**src/rtl/coding_pkg.sv**
```systemverilog
// Shared definitions for the coding-server client: data-width constants,
// the client FSM state type and the in-flight counter width helper.
package coding_pkg;

    localparam int BYTE = 8;
    localparam int WORD = 4 * BYTE;

    typedef enum logic [1:0] {
        ACTIVE = 2'd0,
        DRAIN  = 2'd1,
        DONE   = 2'd2
    } client_state_e;

    // Bits needed to hold a count from 0 up to max_outstanding inclusive.
    function automatic int ow_width(input int max_outstanding);
        return $clog2(max_outstanding + 1);
    endfunction

endpackage

```
**src/rtl/coding_resp_fifo.sv**
```systemverilog
// Response FIFO for the coding client: circular buffer with wrapping pointers,
// no bypass (a push becomes visible at the head on the following cycle).
module coding_resp_fifo
    import coding_pkg::*;
#(
    parameter int DATA_WIDTH = WORD,
    parameter int DEPTH      = 4
) (
    input  logic                         clk_i,
    input  logic                         rst_ni,
    input  logic                         push_i,
    input  logic [DATA_WIDTH-1:0]        push_data_i,
    input  logic                         pop_i,
    output logic [DATA_WIDTH-1:0]        head_data_o,
    output logic                         full_o,
    output logic                         empty_o,
    output logic [$clog2(DEPTH+1)-1:0]   count_o
);

    localparam int AW = (DEPTH > 1) ? $clog2(DEPTH) : 1;
    localparam int CW = $clog2(DEPTH + 1);
    localparam logic [AW-1:0] LAST_PTR = AW'(DEPTH - 1);

    logic [DATA_WIDTH-1:0] mem [DEPTH];
    logic [AW-1:0]         wr_ptr_reg;
    logic [AW-1:0]         rd_ptr_reg;
    logic [CW-1:0]         count_reg;
    logic                  do_pop;

    function automatic logic [AW-1:0] ptr_inc(input logic [AW-1:0] ptr);
        return (ptr == LAST_PTR) ? '0 : ptr + AW'(1);
    endfunction

    assign do_pop      = pop_i && !empty_o;
    assign empty_o     = (count_reg == '0);
    assign full_o      = (count_reg == CW'(DEPTH));
    assign count_o     = count_reg;
    // The head is read straight from the array so a result is visible the
    // cycle after it is written, which the one-cycle result latency relies on.
    assign head_data_o = mem[rd_ptr_reg];

    always_ff @(posedge clk_i) begin
        if (push_i) begin
            mem[wr_ptr_reg] <= push_data_i;
        end
    end

    always_ff @(posedge clk_i) begin
        if (!rst_ni) begin
            wr_ptr_reg <= '0;
            rd_ptr_reg <= '0;
            count_reg  <= '0;
        end else begin
            if (push_i) begin
                wr_ptr_reg <= ptr_inc(wr_ptr_reg);
            end
            if (do_pop) begin
                rd_ptr_reg <= ptr_inc(rd_ptr_reg);
            end
            case ({push_i, do_pop})
                2'b10:   count_reg <= count_reg + CW'(1);
                2'b01:   count_reg <= count_reg - CW'(1);
                default: count_reg <= count_reg;
            endcase
        end
    end

    push_while_full: assert property (@(posedge clk_i) disable iff (!rst_ni) !(push_i && full_o));

endmodule

```
**src/rtl/coding_client.sv**
```systemverilog
// Initiator for the coding server's start/getResult interface with in-order
// response buffering and drain support. Optional watchdog: CODING_CLIENT_TIMEOUT_EN.
module coding_client
    import coding_pkg::*;
#(
    parameter int DATA_WIDTH      = WORD,
    parameter int MAX_OUTSTANDING = 4,
    parameter int RESP_DEPTH      = 4,
    parameter int TIMEOUT_CYCLES  = 256
) (
    input  logic                                   clk_i,
    input  logic                                   rst_ni,
    input  logic                                   req_valid_i,
    input  logic [DATA_WIDTH-1:0]                  req_data_i,
    output logic                                   req_ready_o,
    output logic                                   start_en_o,
    output logic [DATA_WIDTH-1:0]                  start_data_o,
    input  logic                                   start_rdy_i,
    output logic                                   getResult_en_o,
    input  logic                                   getResult_rdy_i,
    input  logic [DATA_WIDTH-1:0]                  getResult_data_i,
    output logic                                   resp_valid_o,
    output logic [DATA_WIDTH-1:0]                  resp_data_o,
    input  logic                                   resp_ready_i,
    input  logic                                   drain_i,
    output logic                                   drain_done_o,
    output logic [ow_width(MAX_OUTSTANDING)-1:0]   outstanding_o,
    output logic                                   error_o
);

    localparam int OW = ow_width(MAX_OUTSTANDING);
    localparam int CW = $clog2(RESP_DEPTH + 1);

    generate
        if (MAX_OUTSTANDING < 1 || RESP_DEPTH < MAX_OUTSTANDING ||
            (RESP_DEPTH & (RESP_DEPTH - 1)) != 0 || TIMEOUT_CYCLES < 1) begin : g_bad_params
            $error("coding_client: illegal parameter combination");
        end
    endgenerate

    client_state_e  state_reg;
    logic [OW-1:0]  inflight_reg;
    logic [OW-1:0]  inflight_next;
    logic [CW-1:0]  fifo_cnt;
    logic [CW-1:0]  fifo_cnt_next;
    logic           fifo_full;
    logic           fifo_empty;
    logic           drain_done_reg;
    logic           error_reg;
    logic           error_next;
    logic           credit;
    logic           start_fire;
    logic           get_fire;
    logic           pop_fire;

    // Results still owed by the server plus results already buffered must
    // fit in the FIFO, so a getResult never finds it full.
    assign credit = (int'(inflight_reg) < MAX_OUTSTANDING) &&
                    (int'(inflight_reg) + int'(fifo_cnt) < RESP_DEPTH);

    // Method enables are gated by reset so nothing fires while rst_ni is low.
    assign req_ready_o    = rst_ni && (state_reg == ACTIVE) && start_rdy_i && credit;
    assign start_fire     = req_valid_i && req_ready_o;
    assign start_en_o     = start_fire;
    assign start_data_o   = req_data_i;
    assign get_fire       = rst_ni && getResult_rdy_i && (inflight_reg != '0) && !fifo_full;
    assign getResult_en_o = get_fire;
    assign resp_valid_o   = rst_ni && !fifo_empty;
    assign pop_fire       = resp_valid_o && resp_ready_i;
    assign outstanding_o  = inflight_reg;
    assign drain_done_o   = drain_done_reg;
    assign error_o        = error_reg;

    coding_resp_fifo #(
        .DATA_WIDTH (DATA_WIDTH),
        .DEPTH      (RESP_DEPTH)
    ) u_resp_fifo (
        .clk_i       (clk_i),
        .rst_ni      (rst_ni),
        .push_i      (get_fire),
        .push_data_i (getResult_data_i),
        .pop_i       (pop_fire),
        .head_data_o (resp_data_o),
        .full_o      (fifo_full),
        .empty_o     (fifo_empty),
        .count_o     (fifo_cnt)
    );

    always_comb begin
        inflight_next = inflight_reg;
        case ({start_fire, get_fire})
            2'b10:   inflight_next = inflight_reg + OW'(1);
            2'b01:   inflight_next = inflight_reg - OW'(1);
            default: ;
        endcase
    end

    always_comb begin
        fifo_cnt_next = fifo_cnt;
        case ({get_fire, pop_fire})
            2'b10:   fifo_cnt_next = fifo_cnt + CW'(1);
            2'b01:   fifo_cnt_next = fifo_cnt - CW'(1);
            default: ;
        endcase
    end

`ifdef CODING_CLIENT_TIMEOUT_EN
    localparam int TW = $clog2(TIMEOUT_CYCLES + 1);

    logic [TW-1:0] wd_cnt_reg;
    logic          wd_tick;
    logic          wd_hit;

    // Counts cycles where the server owes results but none is collected.
    assign wd_tick    = (inflight_reg != '0) && !get_fire;
    assign wd_hit     = wd_tick && (wd_cnt_reg == TW'(TIMEOUT_CYCLES - 1));
    assign error_next = error_reg || wd_hit;

    always_ff @(posedge clk_i) begin
        if (!rst_ni) begin
            wd_cnt_reg <= '0;
        end else if (!wd_tick) begin
            wd_cnt_reg <= '0;
        end else if (wd_cnt_reg != TW'(TIMEOUT_CYCLES)) begin
            wd_cnt_reg <= wd_cnt_reg + TW'(1);
        end
    end
`else
    assign error_next = 1'b0;
`endif

    always_ff @(posedge clk_i) begin
        if (!rst_ni) begin
            state_reg      <= ACTIVE;
            inflight_reg   <= '0;
            drain_done_reg <= 1'b0;
            error_reg      <= 1'b0;
        end else begin
            inflight_reg   <= inflight_next;
            error_reg      <= error_next;
            drain_done_reg <= 1'b0;
            case (state_reg)
                ACTIVE: begin
                    if (drain_i) begin
                        state_reg <= DRAIN;
                    end
                end
                DRAIN: begin
                    // A hung server would never empty, so an error ends the drain too.
                    if ((inflight_next == '0 && fifo_cnt_next == '0) || error_next) begin
                        state_reg      <= DONE;
                        drain_done_reg <= 1'b1;
                    end
                end
                DONE: begin
                    state_reg <= ACTIVE;
                end
                default: begin
                    state_reg <= ACTIVE;
                end
            endcase
        end
    end

endmodule

```
**config.mk**
```make
export PLATFORM = ihp-sg13g2
export DESIGN_NAME = coding_client
export DESIGN_NICKNAME = d
export VERILOG_FILES = /design/src/rtl/coding_pkg.sv /design/src/rtl/coding_resp_fifo.sv /design/src/rtl/coding_client.sv
export SDC_FILE = /design/constraint.sdc
export NUM_CORES = 1
export LEC_CHECK = 0
export ABC_AREA = 1
export BUFFER_PORTS_ARGS = -buffer_cell sg13g2_buf_4
export CAP_MARGIN = 10
export CORE_MARGIN = 35
export CORE_UTILIZATION = 30
export DETAILED_ROUTE_END_ITERATION = 8
export PLACE_DENSITY = 0.51
export SYNTH_ARGS = -nofsm -noshare
export SYNTH_HDL_FRONTEND = slang
export SYNTH_SLANG_ARGS = --single-unit
export TNS_END_PERCENT = 5
```
**constraint.sdc**
```tcl
create_clock -name clk_i -period 1.1 [get_ports clk_i]
set_input_delay 0.11 -clock clk_i [delete_from_list [all_inputs] [get_ports clk_i]]
set_output_delay 0.11 -clock clk_i [all_outputs]
set_load 0.02 [all_outputs]
```
Word-level counts from Yosys, hierarchy flattened
Memories as Yosys holds them, arrays and structs flattened. A register that Yosys moved wholly into a read port is not among the register bits.
Index checks and enable logic that the tools add are counted.
Storage, ports and cells
  register bits after elaboration: 13
  bits in latches: 0
  bits in writable memories: 128
  bits in read-only memories: 0
  output and inout bits: 73
  word-level logic and storage cells: 63
  memories: 1
Memory list
  u_resp_fifo.mem: words 4, width 32, read ports 1, clocked after memory_dff 1, write ports 1, RTL line coding_resp_fifo.sv:24  | logic [DATA_WIDTH-1:0] mem [DEPTH];
Operators by class
  add/sub/neg operators: 7
  multipliers: 0
  div/mod/pow operators: 0
  magnitude comparators: 2
  eq/ne operators: 12
  shift-type cells: 0
  muxes and demuxes: 13
  bitwise logic cells: 0
  reduce and logical (&&, ||, !) cells: 22
Operators with widths (count)
  3-bit case mux with 2 select lines: 3
  1-bit logical AND: 12
  2-bit 2-to-1 mux: 6
  2-bit equality test (second input constant): 5
  3-bit zero test: 3
  2-bit by 1-bit equality test with 1-bit output (second input constant): 4
  3-bit by 1-bit adder with 3-bit output (second input constant): 2
  3-bit by 1-bit subtractor with 3-bit output (second input constant): 2
  2-bit by 1-bit adder with 2-bit output (second input constant): 2
  3-bit by 3-bit adder with 4-bit output: 1
  4-bit by 3-bit < comparator with 1-bit output (second input constant): 1
  2-bit != test (second input constant): 2
  2-bit case mux with 2 select lines: 1
  2-bit AND reduction: 2
  3-bit equality test (second input constant): 1
  3-bit < comparator (second input constant): 1
  1-bit 2-to-1 mux: 3
  3-bit nonzero test: 1
  1-bit zero test: 2
  2-bit zero test: 1
  2-bit nonzero test: 1

Longest topological paths before layout
Gate-level depths: netlist of run 1.
  depth after elaboration: 11
  mapped depth: 18

Hierarchy
A second synthesis of run 1 with hierarchy kept.
Second synthesis, totals
  cells, all modules: 797
  area, all modules: 12514.5 µm²
Modules (own cells, without submodules)
  coding_resp_fifo: times used 1, cells each 683, area each 11338.8 µm², sequential area each 6711.5 µm²
  coding_client: times used 1, cells each 114, area each 1175.7 µm², sequential area each 293.9 µm²

Worst setup path before layout of run 1
OpenSTA, ideal clock, no wires.
  path type: register to register
  start point: register inflight_reg[1] (netlist: outstanding_o[1])
  end point: register state_reg[0]
  arrival: 1.127 ns
  required time: 0.982 ns
  path slack: -0.144 ns
  stages on the path, launching flop included: 16
  period minus slack after synthesis: 1.244 ns
  cells stage by stage: dfrbpq_1 -> inv_1 -> nand3_1 -> nor2b_2 -> buf_8 -> nor2_2 -> inv_2 -> nand2_2 -> nand2_1 -> nand2_1 -> nor2_2 -> nand2_2 -> a21oi_2 -> nand2_2 -> nand2_2 -> nand2_2
On the way
  elaborated cells between the ends (all ways): 22
RTL lines
  start, declared: RTL line coding_client.sv:42  | logic [OW-1:0] inflight_reg;
  start signal, assigned: RTL line coding_client.sv:139  | inflight_reg <= inflight_next;
  3-bit nonzero test *: RTL line coding_client.sv:66  | assign get_fire = rst_ni && getResult_rdy_i && (inflight_reg != '0) && !fifo_full;
  1-bit logical AND * (2 in series): RTL line coding_client.sv:66
  via getResult_en_o: RTL line coding_client.sv:19  | output logic getResult_en_o,
  2-bit by 1-bit equality test with 1-bit output, or another cell as far along: RTL line coding_client.sv:91  | case ({start_fire, get_fire})
  3-bit case mux with 2 select lines, on equally long branches: RTL line coding_client.sv:91, coding_client.sv:100
  3-bit zero test: RTL line coding_client.sv:150  | if ((inflight_next == '0 && fifo_cnt_next == '0) || error_next) begin
  1-bit logical AND *: RTL line coding_client.sv:150
  2-bit != test (no source line) *
  2-bit AND reduction (no source line) *
  end signal, assigned: RTL line coding_client.sv:151  | state_reg <= DONE;
  end signal, assigned: RTL line coding_client.sv:156  | state_reg <= ACTIVE;
  end signal, assigned: RTL line coding_client.sv:159  | state_reg <= ACTIVE;
  end, declared: RTL line coding_client.sv:41  | client_state_e state_reg;
The timed path passes the listed nets; every way through them passes the cells marked *.
A chain may end at the register's enable or synchronous reset.

Worst setup path in the final report of run 1
  start point: register u_resp_fifo.count_reg[1] (netlist: u_resp_fifo.count_o[1])
  end point: register state_reg[0]
On the way
  longest elaborated chain between the ends: 11
  elaborated cells between the ends (all ways): 25
RTL lines
  start, declared: RTL line coding_resp_fifo.sv:27  | logic [CW-1:0] count_reg;
  start signal, assigned: RTL line coding_resp_fifo.sv:61  | 2'b10: count_reg <= count_reg + CW'(1);
  start signal, assigned: RTL line coding_resp_fifo.sv:62  | 2'b01: count_reg <= count_reg - CW'(1);
  start signal, assigned: RTL line coding_resp_fifo.sv:63  | default: count_reg <= count_reg;
  3-bit by 3-bit adder with 4-bit output: RTL line coding_client.sv:59  | (int'(inflight_reg) + int'(fifo_cnt) < RESP_DEPTH);
  4-bit by 3-bit < comparator with 1-bit output: RTL line coding_client.sv:59
  1-bit logical AND: RTL line coding_client.sv:58  | assign credit = (int'(inflight_reg) < MAX_OUTSTANDING) &&
  1-bit logical AND: RTL line coding_client.sv:62  | assign req_ready_o = rst_ni && (state_reg == ACTIVE) && start_rdy_i && credit;
  1-bit logical AND: RTL line coding_client.sv:63  | assign start_fire = req_valid_i && req_ready_o;
  2-bit by 1-bit equality test with 1-bit output or 2-bit equality test (tied branches): RTL line coding_client.sv:91
  3-bit case mux with 2 select lines: RTL line coding_client.sv:91
  3-bit zero test: RTL line coding_client.sv:150
  1-bit logical AND *: RTL line coding_client.sv:150
  2-bit != test (no source line) *
  2-bit AND reduction (no source line) *
Mark *: on every way between the ends. The rest lies on a longest branch, timed or not.

==> impl_results.md, run 1 <==
* Fin area at 18500 um2
* Synth warnings at 1
* Dpl ws at -213 ps
* WS Path Type: flop to flop
* Dpl hpwl at 19.0 mm
* Clk Latency, worst-skew pair at 370 ps
* Gpl congestion at 0.504
* #FFs+latches synth at around 140
* Area Growth Syn to Fin at 50.3%
* Fin cells at ~1200
* Slowest stage delay, CP at 190 ps
* CTS buffer count at 49
* IO Count at 144
* # DRC at 0
* GRT Resource Usage Total at 0.0460
* Biggest register: u_resp_fifo.mem
* Crit-path slowest cell: dfrbpq_2
* Post-DR vias/cell at 5.06
* Post-Syn Area at approximately 12000 um2
* Endpoints failing setup at a little under 100
* Die W at around 270 um
* Initial DRC Count at 120
* Mapped Cells at 785
* Count leader, synth: nand2_1
* Violated checks: fanout limit, setup timing
* # diodes at 0
* Die H at 273 um
* Final Util at 0.466
* N_taps at 0
* Crit path max fanout at 4
* Worst path cell trace: buf_4 > o21ai_1 > nand3_1 > buf_2 > inv_2 > nand2_2 > nand2_2 > xnor2_1 > nand2_2 > a21oi_2 > nand2_2 > nand2_2 > nand2_2
* Routed WL per cell at 22.2 um
* Distinct cell type count after synthesis at 28
* Setup_tns at -7040 ps
* HP Class: input pin to flop
* RSZ-0062 raised after global routing: true
* Clock buffer depth at 3
* Power, Total at 17.5 mW
* Die area at approximately 74000 um2
* Worst path required time at 1350 ps
* Cell taking the most area after synthesis: dfrbpq_1
* Gr ovfl total at 0
* DRT Wirelength at 25.7 mm
* Fillers at roughly 2400
* Fmax at between 700 and 800 MHz
* Startpoint Class: flop
* Final setup skew at 10.7 ps
* Initial Util at 0.310
* Crit path buf inv count at 3
* PortBufs at 78
* Max-fanout violation count at 1
* CTS tree: done
* Max reg flops at between 100 and 150
* Core ar. at 39700 um2
* Post-DP Area at 15400 um2
* Post-synth top area share at 0.569
* Tcrit/Tclk final at 1.18
* CP delay by family, top: simple AND/OR/NAND/NOR gates
* Num Clock Sinks at ~140
* CTS Root Cell: buf_8
* Total vias in the final route at between 5000 and 6000
* Layout cell share with drive strength beyond 1 at 0.264
* Synth top cells by count: nand2_1 (174), dfrbpq_1 (143), a21oi_1 (101)
* First-pass GRT wire length at about 40 mm
* Status: complete, but fails checks
* MaxCap Viol Count at 0
* CTS H-tree lvls at 5
* Drt pass-1 iters at 4
* ANT nets after route at 0
* Critical path data arrival time at 1560 ps
* Largest net degree at the start of global routing at 17
* Final setup margin at -203 ps
* Top_reg_cell synth: dfrbpq_1
* PwrDens at 949 nW/um2
* Critical path endpoint category: flop
* Dpl cells at 1046
* Vias in the first global route at 6389
* Register area share after synthesis at 0.569
* Clock-pin slew on the worst setup and hold paths at around 30 ps
* Mean Syn Cell Area at 15.7 um2
* Lkg Pwr at ~1500 nW
* Final hold violation count at 0
* Initial antenna violation count at 0
* Crit path time final at 1300 ps
* Peak VDD IR at 18200 uV
* Most used cell, CP: nand2_2
* Max Slew Vio Count at 0
* Worst hold slack at 44.9 ps
* Max_slew headroom at 0.921
* Cells taking the most area after synthesis: dfrbpq_1 (57%), nand2_1 (10%), a21oi_1 (7.4%)
* Post-layout net count at between 1000 and 1500
* Row cnt at 52
* Worst Tran Pin Value at 198 ps
cell type report:
type | count | area (um2) | share of cell area
tie cells | 144 | 1050 | 0.0565
clock buffers | 49 | 1500 | 0.0813
repair buffers | 251 | 4010 | 0.217
flip-flops and latches | 143 | 7020 | 0.380
clock inverters | 15 | 81.6 | 0.00442
multi-input cells | 500 | 4510 | 0.244
inverters | 55 | 321 | 0.0174
cells by family (layout without fill, tap and decap cells):
group	Yosys count	count (layout)	synth area share
simple gates	263	263	0.165
xor+xnor	3	3	0.00354
mux	1	1	0.00147
other cells	2	144	0.00118
buf+inv	140	370	0.0816
flops	143	143	0.569
compound gates	233	233	0.178
placed cells by master (no fill, tap or decap), types with 2 or more instances in the layout:
master / n
buf_8: 74
nand3_1: 9
dfrbpq_1: 136
dlygate4sd3_1: 35
tiehi: 143
nand2_1: 149
nor2b_1: 3
buf_2: 17
dfrbpq_2: 7
a21oi_1: 83
inv_1: 62
nor2_2: 13
o21ai_1: 97
buf_4: 93
inv_2: 6
xnor2_1: 3
inv_4: 2
buf_1: 52
nand2_2: 41
buf_16: 29
a22oi_1: 32
nor3_1: 4
nor2_1: 38
a21oi_2: 20
power breakdown:
group / internal (mW) / switching [mW]
sequential: 8.14 / 0.269
combinational: 1.46 / 1.43
clock: 4.35 / 1.89
total: 14.0 / 3.59
layer usage:
layer / global-route usage / wire (um) / part of all wire
Metal2: 0.101 / 13200 / 0.51
Metal3: 0.0844 / 12400 / 0.48
Metal4: 0.000173 / 91 / 0.0035
Metal5: 0 / 0 / 0
worst reg2reg max path, stage delays in order, from the launching register on:
cell      delay [ps]
dfrbpq_2         190
buf_4             80
o21ai_1          130
nand3_1          120
buf_2            110
inv_2             40
nand2_2           50
nand2_2           50
xnor2_1          130
nand2_2           70
a21oi_2           70
nand2_2           80
nand2_2           40
nand2_2           30
path summary, 6_finish.rpt:
kind / to / startpoint / depth (start not counted) / slack, ps
worst max-delay path: state_reg[0]$_SDFFE_PN0P_ / u_resp_fifo.count_o[1]$_SDFFE_PN0P_ / 13 / -200
worst min-delay path: state_reg[1]$_SDFFE_PN0P_ / rst_ni / 4 / 40
worst max register to register: state_reg[0]$_SDFFE_PN0P_ / u_resp_fifo.count_o[1]$_SDFFE_PN0P_ / 13 / -200
worst min register to register: u_resp_fifo.mem[0][27]$_DFFE_PP_ / u_resp_fifo.mem[0][27]$_DFFE_PP_ / 2 / 280
timing repair:
action                                  CTS  global route
hold buffers                             35             0
endpoints found under the setup margin  166           172
resized for setup                        66            74
endpoints found under the hold margin   128             0
pin swaps                                22            26
cloned                                    0             0
setup buffers                             1            11
No activity file was read; power rests on OpenSTA's default activity.
==> inputs of run 2 (changes only) <==
==> constraint.sdc (replaced) <==
create_clock -name clk_i -period 1.1 [get_ports clk_i]
set_input_delay 0.11 -clock clk_i [delete_from_list [all_inputs] [get_ports clk_i]]
set_output_delay 0.11 -clock clk_i [all_outputs]
set_load 0.05 [all_outputs]
==> run 2 against run 1 <==
Compared with the run above:
- clock power hardly changed
- first-iteration DRC count is 54% higher
- worst hold slack worse by 19 ps
- sequential power hardly changed
- the run still ends with fanout limit, setup timing unresolved
- cell area is 0.97% higher
- clock-buffer cell count stayed put
- via count is 0.29% lower
==> impl_results.md, run 2 (same netlist as run 1, synthesis figures left out) <==
* Num Clock Sinks at 143 (unchanged)
* Crit path max fanout at 6 (+2)
* Clock share of power at 0.333 (-0.023)
* Max-fanout violation count at 1 (unchanged)
* GR Layer Usage Metal4 at 0.000173 (unchanged)
* Drt pass-1 iters at 4 (unchanged)
* Final setup margin at -200 ps (+3.15 ps)
* Die area at 74300 um2 (unchanged)
* # DRC at 0 (unchanged)
* GRT Resource Usage Total at 0.0468 (+0.000809)
* DRT Wirelength at 26.0 mm (+1.1%)
* HP Class: input pin to flop
* Initial DRC Count at 185 (+54%)
* Tcrit/Tclk final at 1.18 (-0.00286)
* Fmax at 769 MHz (+0.24%)
* Worst path cell trace: buf_8 > buf_16 > buf_8 > a21oi_2 > a22oi_1 > buf_8
* Die W at 273 um (unchanged)
* Fin cells at 1162 (+0.43%)
* PortBufs at 78 (unchanged)
* Power, Total at 18.8 mW (+7.2%)
* Metal3 GRT Util at 0.0804 (-0.00401)
* Worst path required time at 990 ps (-360 ps)
* Clk Latency, worst-skew pair at 370 ps (about the same)
* Layout cell share with drive strength beyond 1 at 0.260 (-0.00372)
* Gr ovfl total at 0 (unchanged)
* Biggest register: u_resp_fifo.mem
* Post-layout net count at 1220 (+0.41%)
* Fin area at 18700 um2 (+0.97%)
* Gpl congestion at 0.507 (+0.75%)
* Reg power frac at 0.447 (-0.032)
* Largest net degree at the start of global routing at 17 (unchanged)
* Post-DP Area at 15200 um2 (-1.1%)
* Layer with the highest usage: Metal2
* Die H at 273 um (unchanged)
* Most frequent cells in the layout: nand2_1 (165), tiehi (143), dfrbpq_1 (135), buf_8 (104), o21ai_1 (97)
* Critical path data arrival time at 1190 ps (-370 ps)
* RSZ-0062 raised after global routing: true
* Worst hold slack at 25.5 ps (-19.4 ps)
* Dpl hpwl at 19.7 mm (+3.6%)
* MaxCap Viol Count at 0 (unchanged)
* Clock-pin slew on the worst setup and hold paths at 30 ps (about the same)
* Crit path buf inv count at 4 (+1)
* Startpoint Class: flop
* Max_slew headroom at 0.916 (-0.00469)
* Core ar. at 39700 um2 (unchanged)
* Clock buffer depth at 3 (unchanged)
* Crit-path slowest cell: dfrbpq_2
* ANT nets after route at 0 (unchanged)
* Max Slew Vio Count at 0 (unchanged)
* Lkg Pwr at 1470 nW (+0.32%)
* CP delay by family, top: buffers and inverters
* Comb pwr share at 0.220 (+0.055)
* # diodes at 0 (unchanged)
* Sw Ratio at 0.232 (+0.0278)
* Critical path endpoint category: output port
* Routed WL per cell at 22.3 um (+0.64%)
* Slowest stage delay, CP at 220 ps (+30 ps)
* Commonest non-fill, non-tap cell in the layout: nand2_1
* Crit path time final at 1300 ps (-3.15 ps)
* Status: complete, but fails checks
* CTS tree: done
* Fillers at 2341 (-2.0%)
* WS Path Type: flop to output port
* Violated checks: fanout limit, setup timing
* Initial antenna violation count at 0 (unchanged)
* IO Count at 144 (unchanged)
* Endpoints failing setup at 168 (+71%)
* Dpl cells at 1049 (+0.29%)
* Final setup skew at 4.76 ps (-5.97 ps)
* Row cnt at 52 (unchanged)
* Vias in the first global route at 6360 (-0.45%)
* CTS buffer count at 49 (unchanged)
* N_taps at 0 (unchanged)
* Initial Util at 0.310 (unchanged)
* Total vias in the final route at 5843 (-0.29%)
* CTS Root Cell: buf_8
* Post-DR vias/cell at 5.03 (-0.72%)
* P_sw at 4.37 mW (+22%)
* First-pass GRT wire length at 40.4 mm (+2.0%)
* Dpl ws at -233 ps (-19.5 ps)
* PwrDens at 1010 nW/um2 (+6.2%)
* Worst Tran Pin Value at 210 ps (+11.7 ps)
* Most used cell, CP: buf_8
* Final hold violation count at 0 (unchanged)
* Max reg flops at 128 (unchanged)
* Metal2 usage at 0.109 (+0.00865)
* CTS H-tree lvls at 5 (unchanged)
* Peak VDD IR at 24500 uV (+35%)
* Pint at 14.4 mW (+3.5%)
* Area Growth Syn to Fin at 51.7%
run 2: cell count changes in the layout (fill, tap and decap cells not counted), moves of 2 or more:
cell	change
dlygate4sd3_1	-2
nand2_2	-16
buf_1	-2
buf_8	+30
buf_16	-4
a21oi_2	+2
buf_2	+3
inv_4	+2
nand2_1	+16
a21oi_1	-2
buf_4	-20
run 2: worst paths after layout:
kind              slack [ps]  depth (start not counted)                          endpoint                                 from
setup / recovery        -200                          6                   resp_data_o[17]                                 flop
hold / removal            30                          3  u_resp_fifo.mem[0][28]$_DFFE_PP_                 getResult_data_i[28]
setup reg to reg        -190                         14         state_reg[0]$_SDFFE_PN0P_  u_resp_fifo.count_o[1]$_SDFFE_PN0P_
hold reg to reg          280                          2   u_resp_fifo.mem[2][6]$_DFFE_PP_      u_resp_fifo.mem[2][6]$_DFFE_PP_
run 2: layout make-up:
| cell class | count | area (um2) | area share |
|---|---|---|---|
| clock inverters | 15 | 81.6 | 0.00437 |
| repair buffers | 256 | 4230 | 0.226 |
| inverters | 55 | 330 | 0.0177 |
| multi-input cells | 500 | 4460 | 0.239 |
| clock buffers | 49 | 1500 | 0.0806 |
| tie cells | 144 | 1050 | 0.0560 |
| flip-flops and latches | 143 | 7020 | 0.376 |
run 2: worst min-delay path: stages:
cell and delay (ps):
buf_4 60, inv_1 110, o21ai_1 80
run 2: power by group through the flow:
stage	sequential, mW	combinational [mW]	clock [mW]
2_1_floorplan	8.40	2.15	0
3_3_place_gp	8.45	3.34	0
3_5_place_dp	8.46	3.35	0
4_1_cts	8.42	4.13	6.35
5_1_grt	8.47	4.50	6.62
6_report	8.41	4.14	6.25
run 2: layer usage:
metal	wire (um)	up-vias
Metal1	-	3264
Metal2	13800	2535
Metal3	11800	44
Metal4	313	0
Metal5	0	-
run 2: repair_timing:
action | in CTS | in global routing
resized for setup | 139 | 34
endpoints found under the hold margin | 113 | 0
endpoints found under the setup margin | 174 | 178
setup buffers | 5 | 11
hold buffers | 33 | 0
pin swaps | 21 | 19
run 2: stage by stage:
stage                     setup TNS, ps  utilization
final                            -17210        0.470
after global routing             -36230        0.470
after CTS                        -19920        0.462
after detailed placement         -22810        0.382
after global placement           -21630        0.382
after floorplan                   -3630            -
==> inputs of run 3 (changes only) <==
--- a/config.mk
+++ b/config.mk
@@ -9,9 +9,9 @@
 export BUFFER_PORTS_ARGS = -buffer_cell sg13g2_buf_4
 export CAP_MARGIN = 10
 export CORE_MARGIN = 35
-export CORE_UTILIZATION = 30
+export CORE_UTILIZATION = 50
 export DETAILED_ROUTE_END_ITERATION = 8
-export PLACE_DENSITY = 0.51
+export PLACE_DENSITY = 0.78
 export SYNTH_ARGS = -nofsm -noshare
 export SYNTH_HDL_FRONTEND = slang
 export SYNTH_SLANG_ARGS = --single-unit
==> run 3 against run 2 <==
Compared with the run above:
- the flow still finishes with violations (fanout limit, setup timing)
- wire length rose by 6.5%
- global-route usage up 2.4 points
- sequential share of layout area up 0.21 points
- first-iteration DRC count is 55% higher
- utilization increased by 31 points
- clock power about the same
- cell area fell by 0.53%
- cell count up 0.60%
- total power shrank 0.11%
- clock skew is 4.0 ps higher
- die area fell by 31%
- critical path type is now flop to flop
==> impl_results.md, run 3 (same netlist as run 1, synthesis figures left out) <==
* MaxCap Viol Count at 0 (unchanged)
* CTS tree: done
* Drt pass-1 iters at 4 (unchanged)
* HP Class: input pin to flop
* Tcrit/Tclk final at 1.24 (+0.0593)
* Max-fanout violation count at 1 (unchanged)
* N_taps at 0 (unchanged)
* Fin area at 18600 um2 (-0.53%)
* Final setup skew at 8.79 ps (+4.03 ps)
* Clock share of power at 0.332 (about the same)
* Initial antenna violation count at 0 (unchanged)
* PortBufs at 78 (unchanged)
* WS Path Type: flop to flop
* DRT Wirelength at 27.6 mm (+6.5%)
* Critical path origin: state_reg[1]$_SDFFE_PN0P_
* Clock buffer depth at 3 (unchanged)
* P_sw at 4.40 mW (+0.76%)
* Reg-to-reg critical path startpoint: state_reg[1]$_SDFFE_PN0P_
* Final setup margin at -265 ps (-65.3 ps)
* Die H at 227 um (-17%)
* Fmax at 733 MHz (-4.8%)
* ANT nets after route at 0 (unchanged)
* # DRC at 0 (unchanged)
* Peak VDD IR at 73400 uV (+200%)
* Worst path required time at 1360 ps (+370 ps)
* PwrDens at 1010 nW/um2 (+0.42%)
* Max reg flops at 128 (unchanged)
* Die W at 227 um (-17%)
* Metal3 WL at 10.8 mm (-8.5%)
* Post-DR vias/cell at 5.34 (+6.2%)
* Slowest stage delay, CP at 180 ps (-40 ps)
* HP Start: getResult_data_i[9]
* CTS buffer count at 49 (unchanged)
* Initial DRC Count at 286 (+55%)
* CP delay by family, top: simple AND/OR/NAND/NOR gates
* Vias in the first global route at 6318 (-0.66%)
* Lkg Pwr at 504 nW (-66%)
* Violated checks: fanout limit, setup timing
* Core ar. at 23700 um2 (-40%)
* Critical path data arrival time at 1620 ps (+430 ps)
* Gr ovfl total at 0 (unchanged)
* GRT Resource Usage Total at 0.0706 (+0.0238)
* Max_slew headroom at 0.926 (+0.00949)
* RSZ-0062 raised after global routing: true
* Crit path max fanout at 3 (-3)
* Num Clock Sinks at 143 (unchanged)
* Clock-pin slew on the worst setup and hold paths at 30 ps (about the same)
* Worst hold slack at 27.6 ps (+2.10 ps)
* Gpl congestion at 0.497 (-2.0%)
* WL Metal4 at 847 um (+170%)
* Fin cells at 1169 (+0.60%)
* Endpoints failing setup at 161 (-4.2%)
* Wire length on Metal2 at 16.0 mm (+15%)
* Reg power frac at 0.448 (about the same)
* Largest net degree at the start of global routing at 17 (unchanged)
* Biggest register: u_resp_fifo.mem
* Worst Tran Pin Value at 186 ps (-23.8 ps)
* Sw Ratio at 0.234 (+0.00203)
* # diodes at 0 (unchanged)
* Final hold violation count at 0 (unchanged)
* Power, Total at 18.8 mW (-0.11%)
* Die area at 51500 um2 (-31%)
* CTS Root Cell: buf_8
* Most frequent cells in the layout: nand2_1 (170), tiehi (143), dfrbpq_1 (134), o21ai_1 (97), buf_8 (94)
* Dpl cells at 1048 (-0.095%)
* Dpl ws at -239 ps (-5.98 ps)
* Comb pwr share at 0.220 (about the same)
* Fillers at 920 (-61%)
* Clk Latency, worst-skew pair at 370 ps (about the same)
* Post-DP Area at 15200 um2 (+0.32%)
* Area Growth Syn to Fin at 50.9%
* Status: complete, but fails checks
* Crit path time final at 1360 ps (+65.3 ps)
* Dpl hpwl at 19.1 mm (-3.2%)
* Routed WL per cell at 23.6 um (+5.8%)
* Most used cell, CP: nand2_2
* Critical path endpoint category: flop
* IO Count at 144 (unchanged)
* Row cnt at 40 (-23%)
* Initial Util at 0.520 (+0.210)
* Pint at 14.4 mW (-0.37%)
* Commonest non-fill, non-tap cell in the layout: nand2_1
* Layout cell share with drive strength beyond 1 at 0.251 (-0.00926)
* Crit-path slowest cell: dfrbpq_2
* Crit path buf inv count at 4 (unchanged)
* Post-layout net count at 1227 (+0.57%)
* Startpoint Class: flop
* Max Slew Vio Count at 0 (unchanged)
* Worst path cell trace: nor2_2 > buf_2 > nand2_2 > nor2_2 > nand3_1 > buf_2 > buf_1 > nand3_1 > nand3_1 > inv_1 > nor2b_1 > a21oi_2 > nand2_2 > nand2_2 > nand2_2
* Total vias in the final route at 6240 (+6.8%)
* First-pass GRT wire length at 42.7 mm (+5.7%)
* CTS H-tree lvls at 5 (unchanged)
==> run 3: cell count changes in the layout (fill, tap and decap cells not counted), sizes merged <==
cell / before / now
buf: 272 / 279
==> run 3: worst paths after layout <==
| kind | endpoint | slack (ps) | depth (start not counted) |
|---|---|---|---|
| max | state_reg[0]$_SDFFE_PN0P_ | -260 | 15 |
| min reg2reg | u_resp_fifo.mem[2][27]$_DFFE_PP_ | 290 | 2 |
| min | u_resp_fifo.mem[3][9]$_DFFE_PP_ | 30 | 3 |
| max reg2reg | state_reg[0]$_SDFFE_PN0P_ | -260 | 15 |
==> run 3: power by group through the flow <==
stage	registers [mW]	clock network, mW	logic [mW]
final	8.43	6.23	4.13
after global routing	8.49	6.55	4.44
after CTS	8.42	6.26	4.05
after detailed placement	8.46	0	3.33
after global placement	8.44	0	3.28
after floorplan	8.40	0	2.15
==> run 3: timing repair <==
action,4_1_cts,5_1_grt
setup endpoints to repair,173,174
hold buffers,33,0
pin swaps,19,17
resized for setup,123,23
setup buffers,21,5
endpoints found under the hold margin,114,0
==> run 3: layout make-up <==
| class | count | area [um2] | area share |
|---|---|---|---|
| tie cells | 144 | 1050 | 0.0563 |
| clock buffers | 49 | 1500 | 0.0810 |
| multi-input cells | 500 | 4470 | 0.241 |
| inverters | 55 | 328 | 0.0177 |
| flip-flops and latches | 143 | 7020 | 0.378 |
| repair buffers | 263 | 4120 | 0.222 |
| clock inverters | 15 | 81.6 | 0.00440 |
==> run 3: routing by layer <==
metal,part of all wire,vias to the layer above,global-route usage
Metal5,0.00062,-,0
Metal4,0.031,2,0.000250
Metal3,0.39,154,0.103
Metal2,0.58,2789,0.189
Metal1,-,3295,-
==> run 3: per-stage QoR <==
step | util | setup TNS (ps)
after floorplan | - | -3630
after global placement | 0.644 | -9080
after detailed placement | 0.644 | -15990
after CTS | 0.776 | -15100
after global routing | 0.785 | -29910
final | 0.785 | -15340
==> run 3: worst register-to-register path, delay by kind of cell (launching register included) <==
family / cells / stage delay, ps
and+or+nand+nor: 10 / 630
DFF: 1 / 180
buffers and inverters: 4 / 330
AOI/OAI and AO/OA: 1 / 90
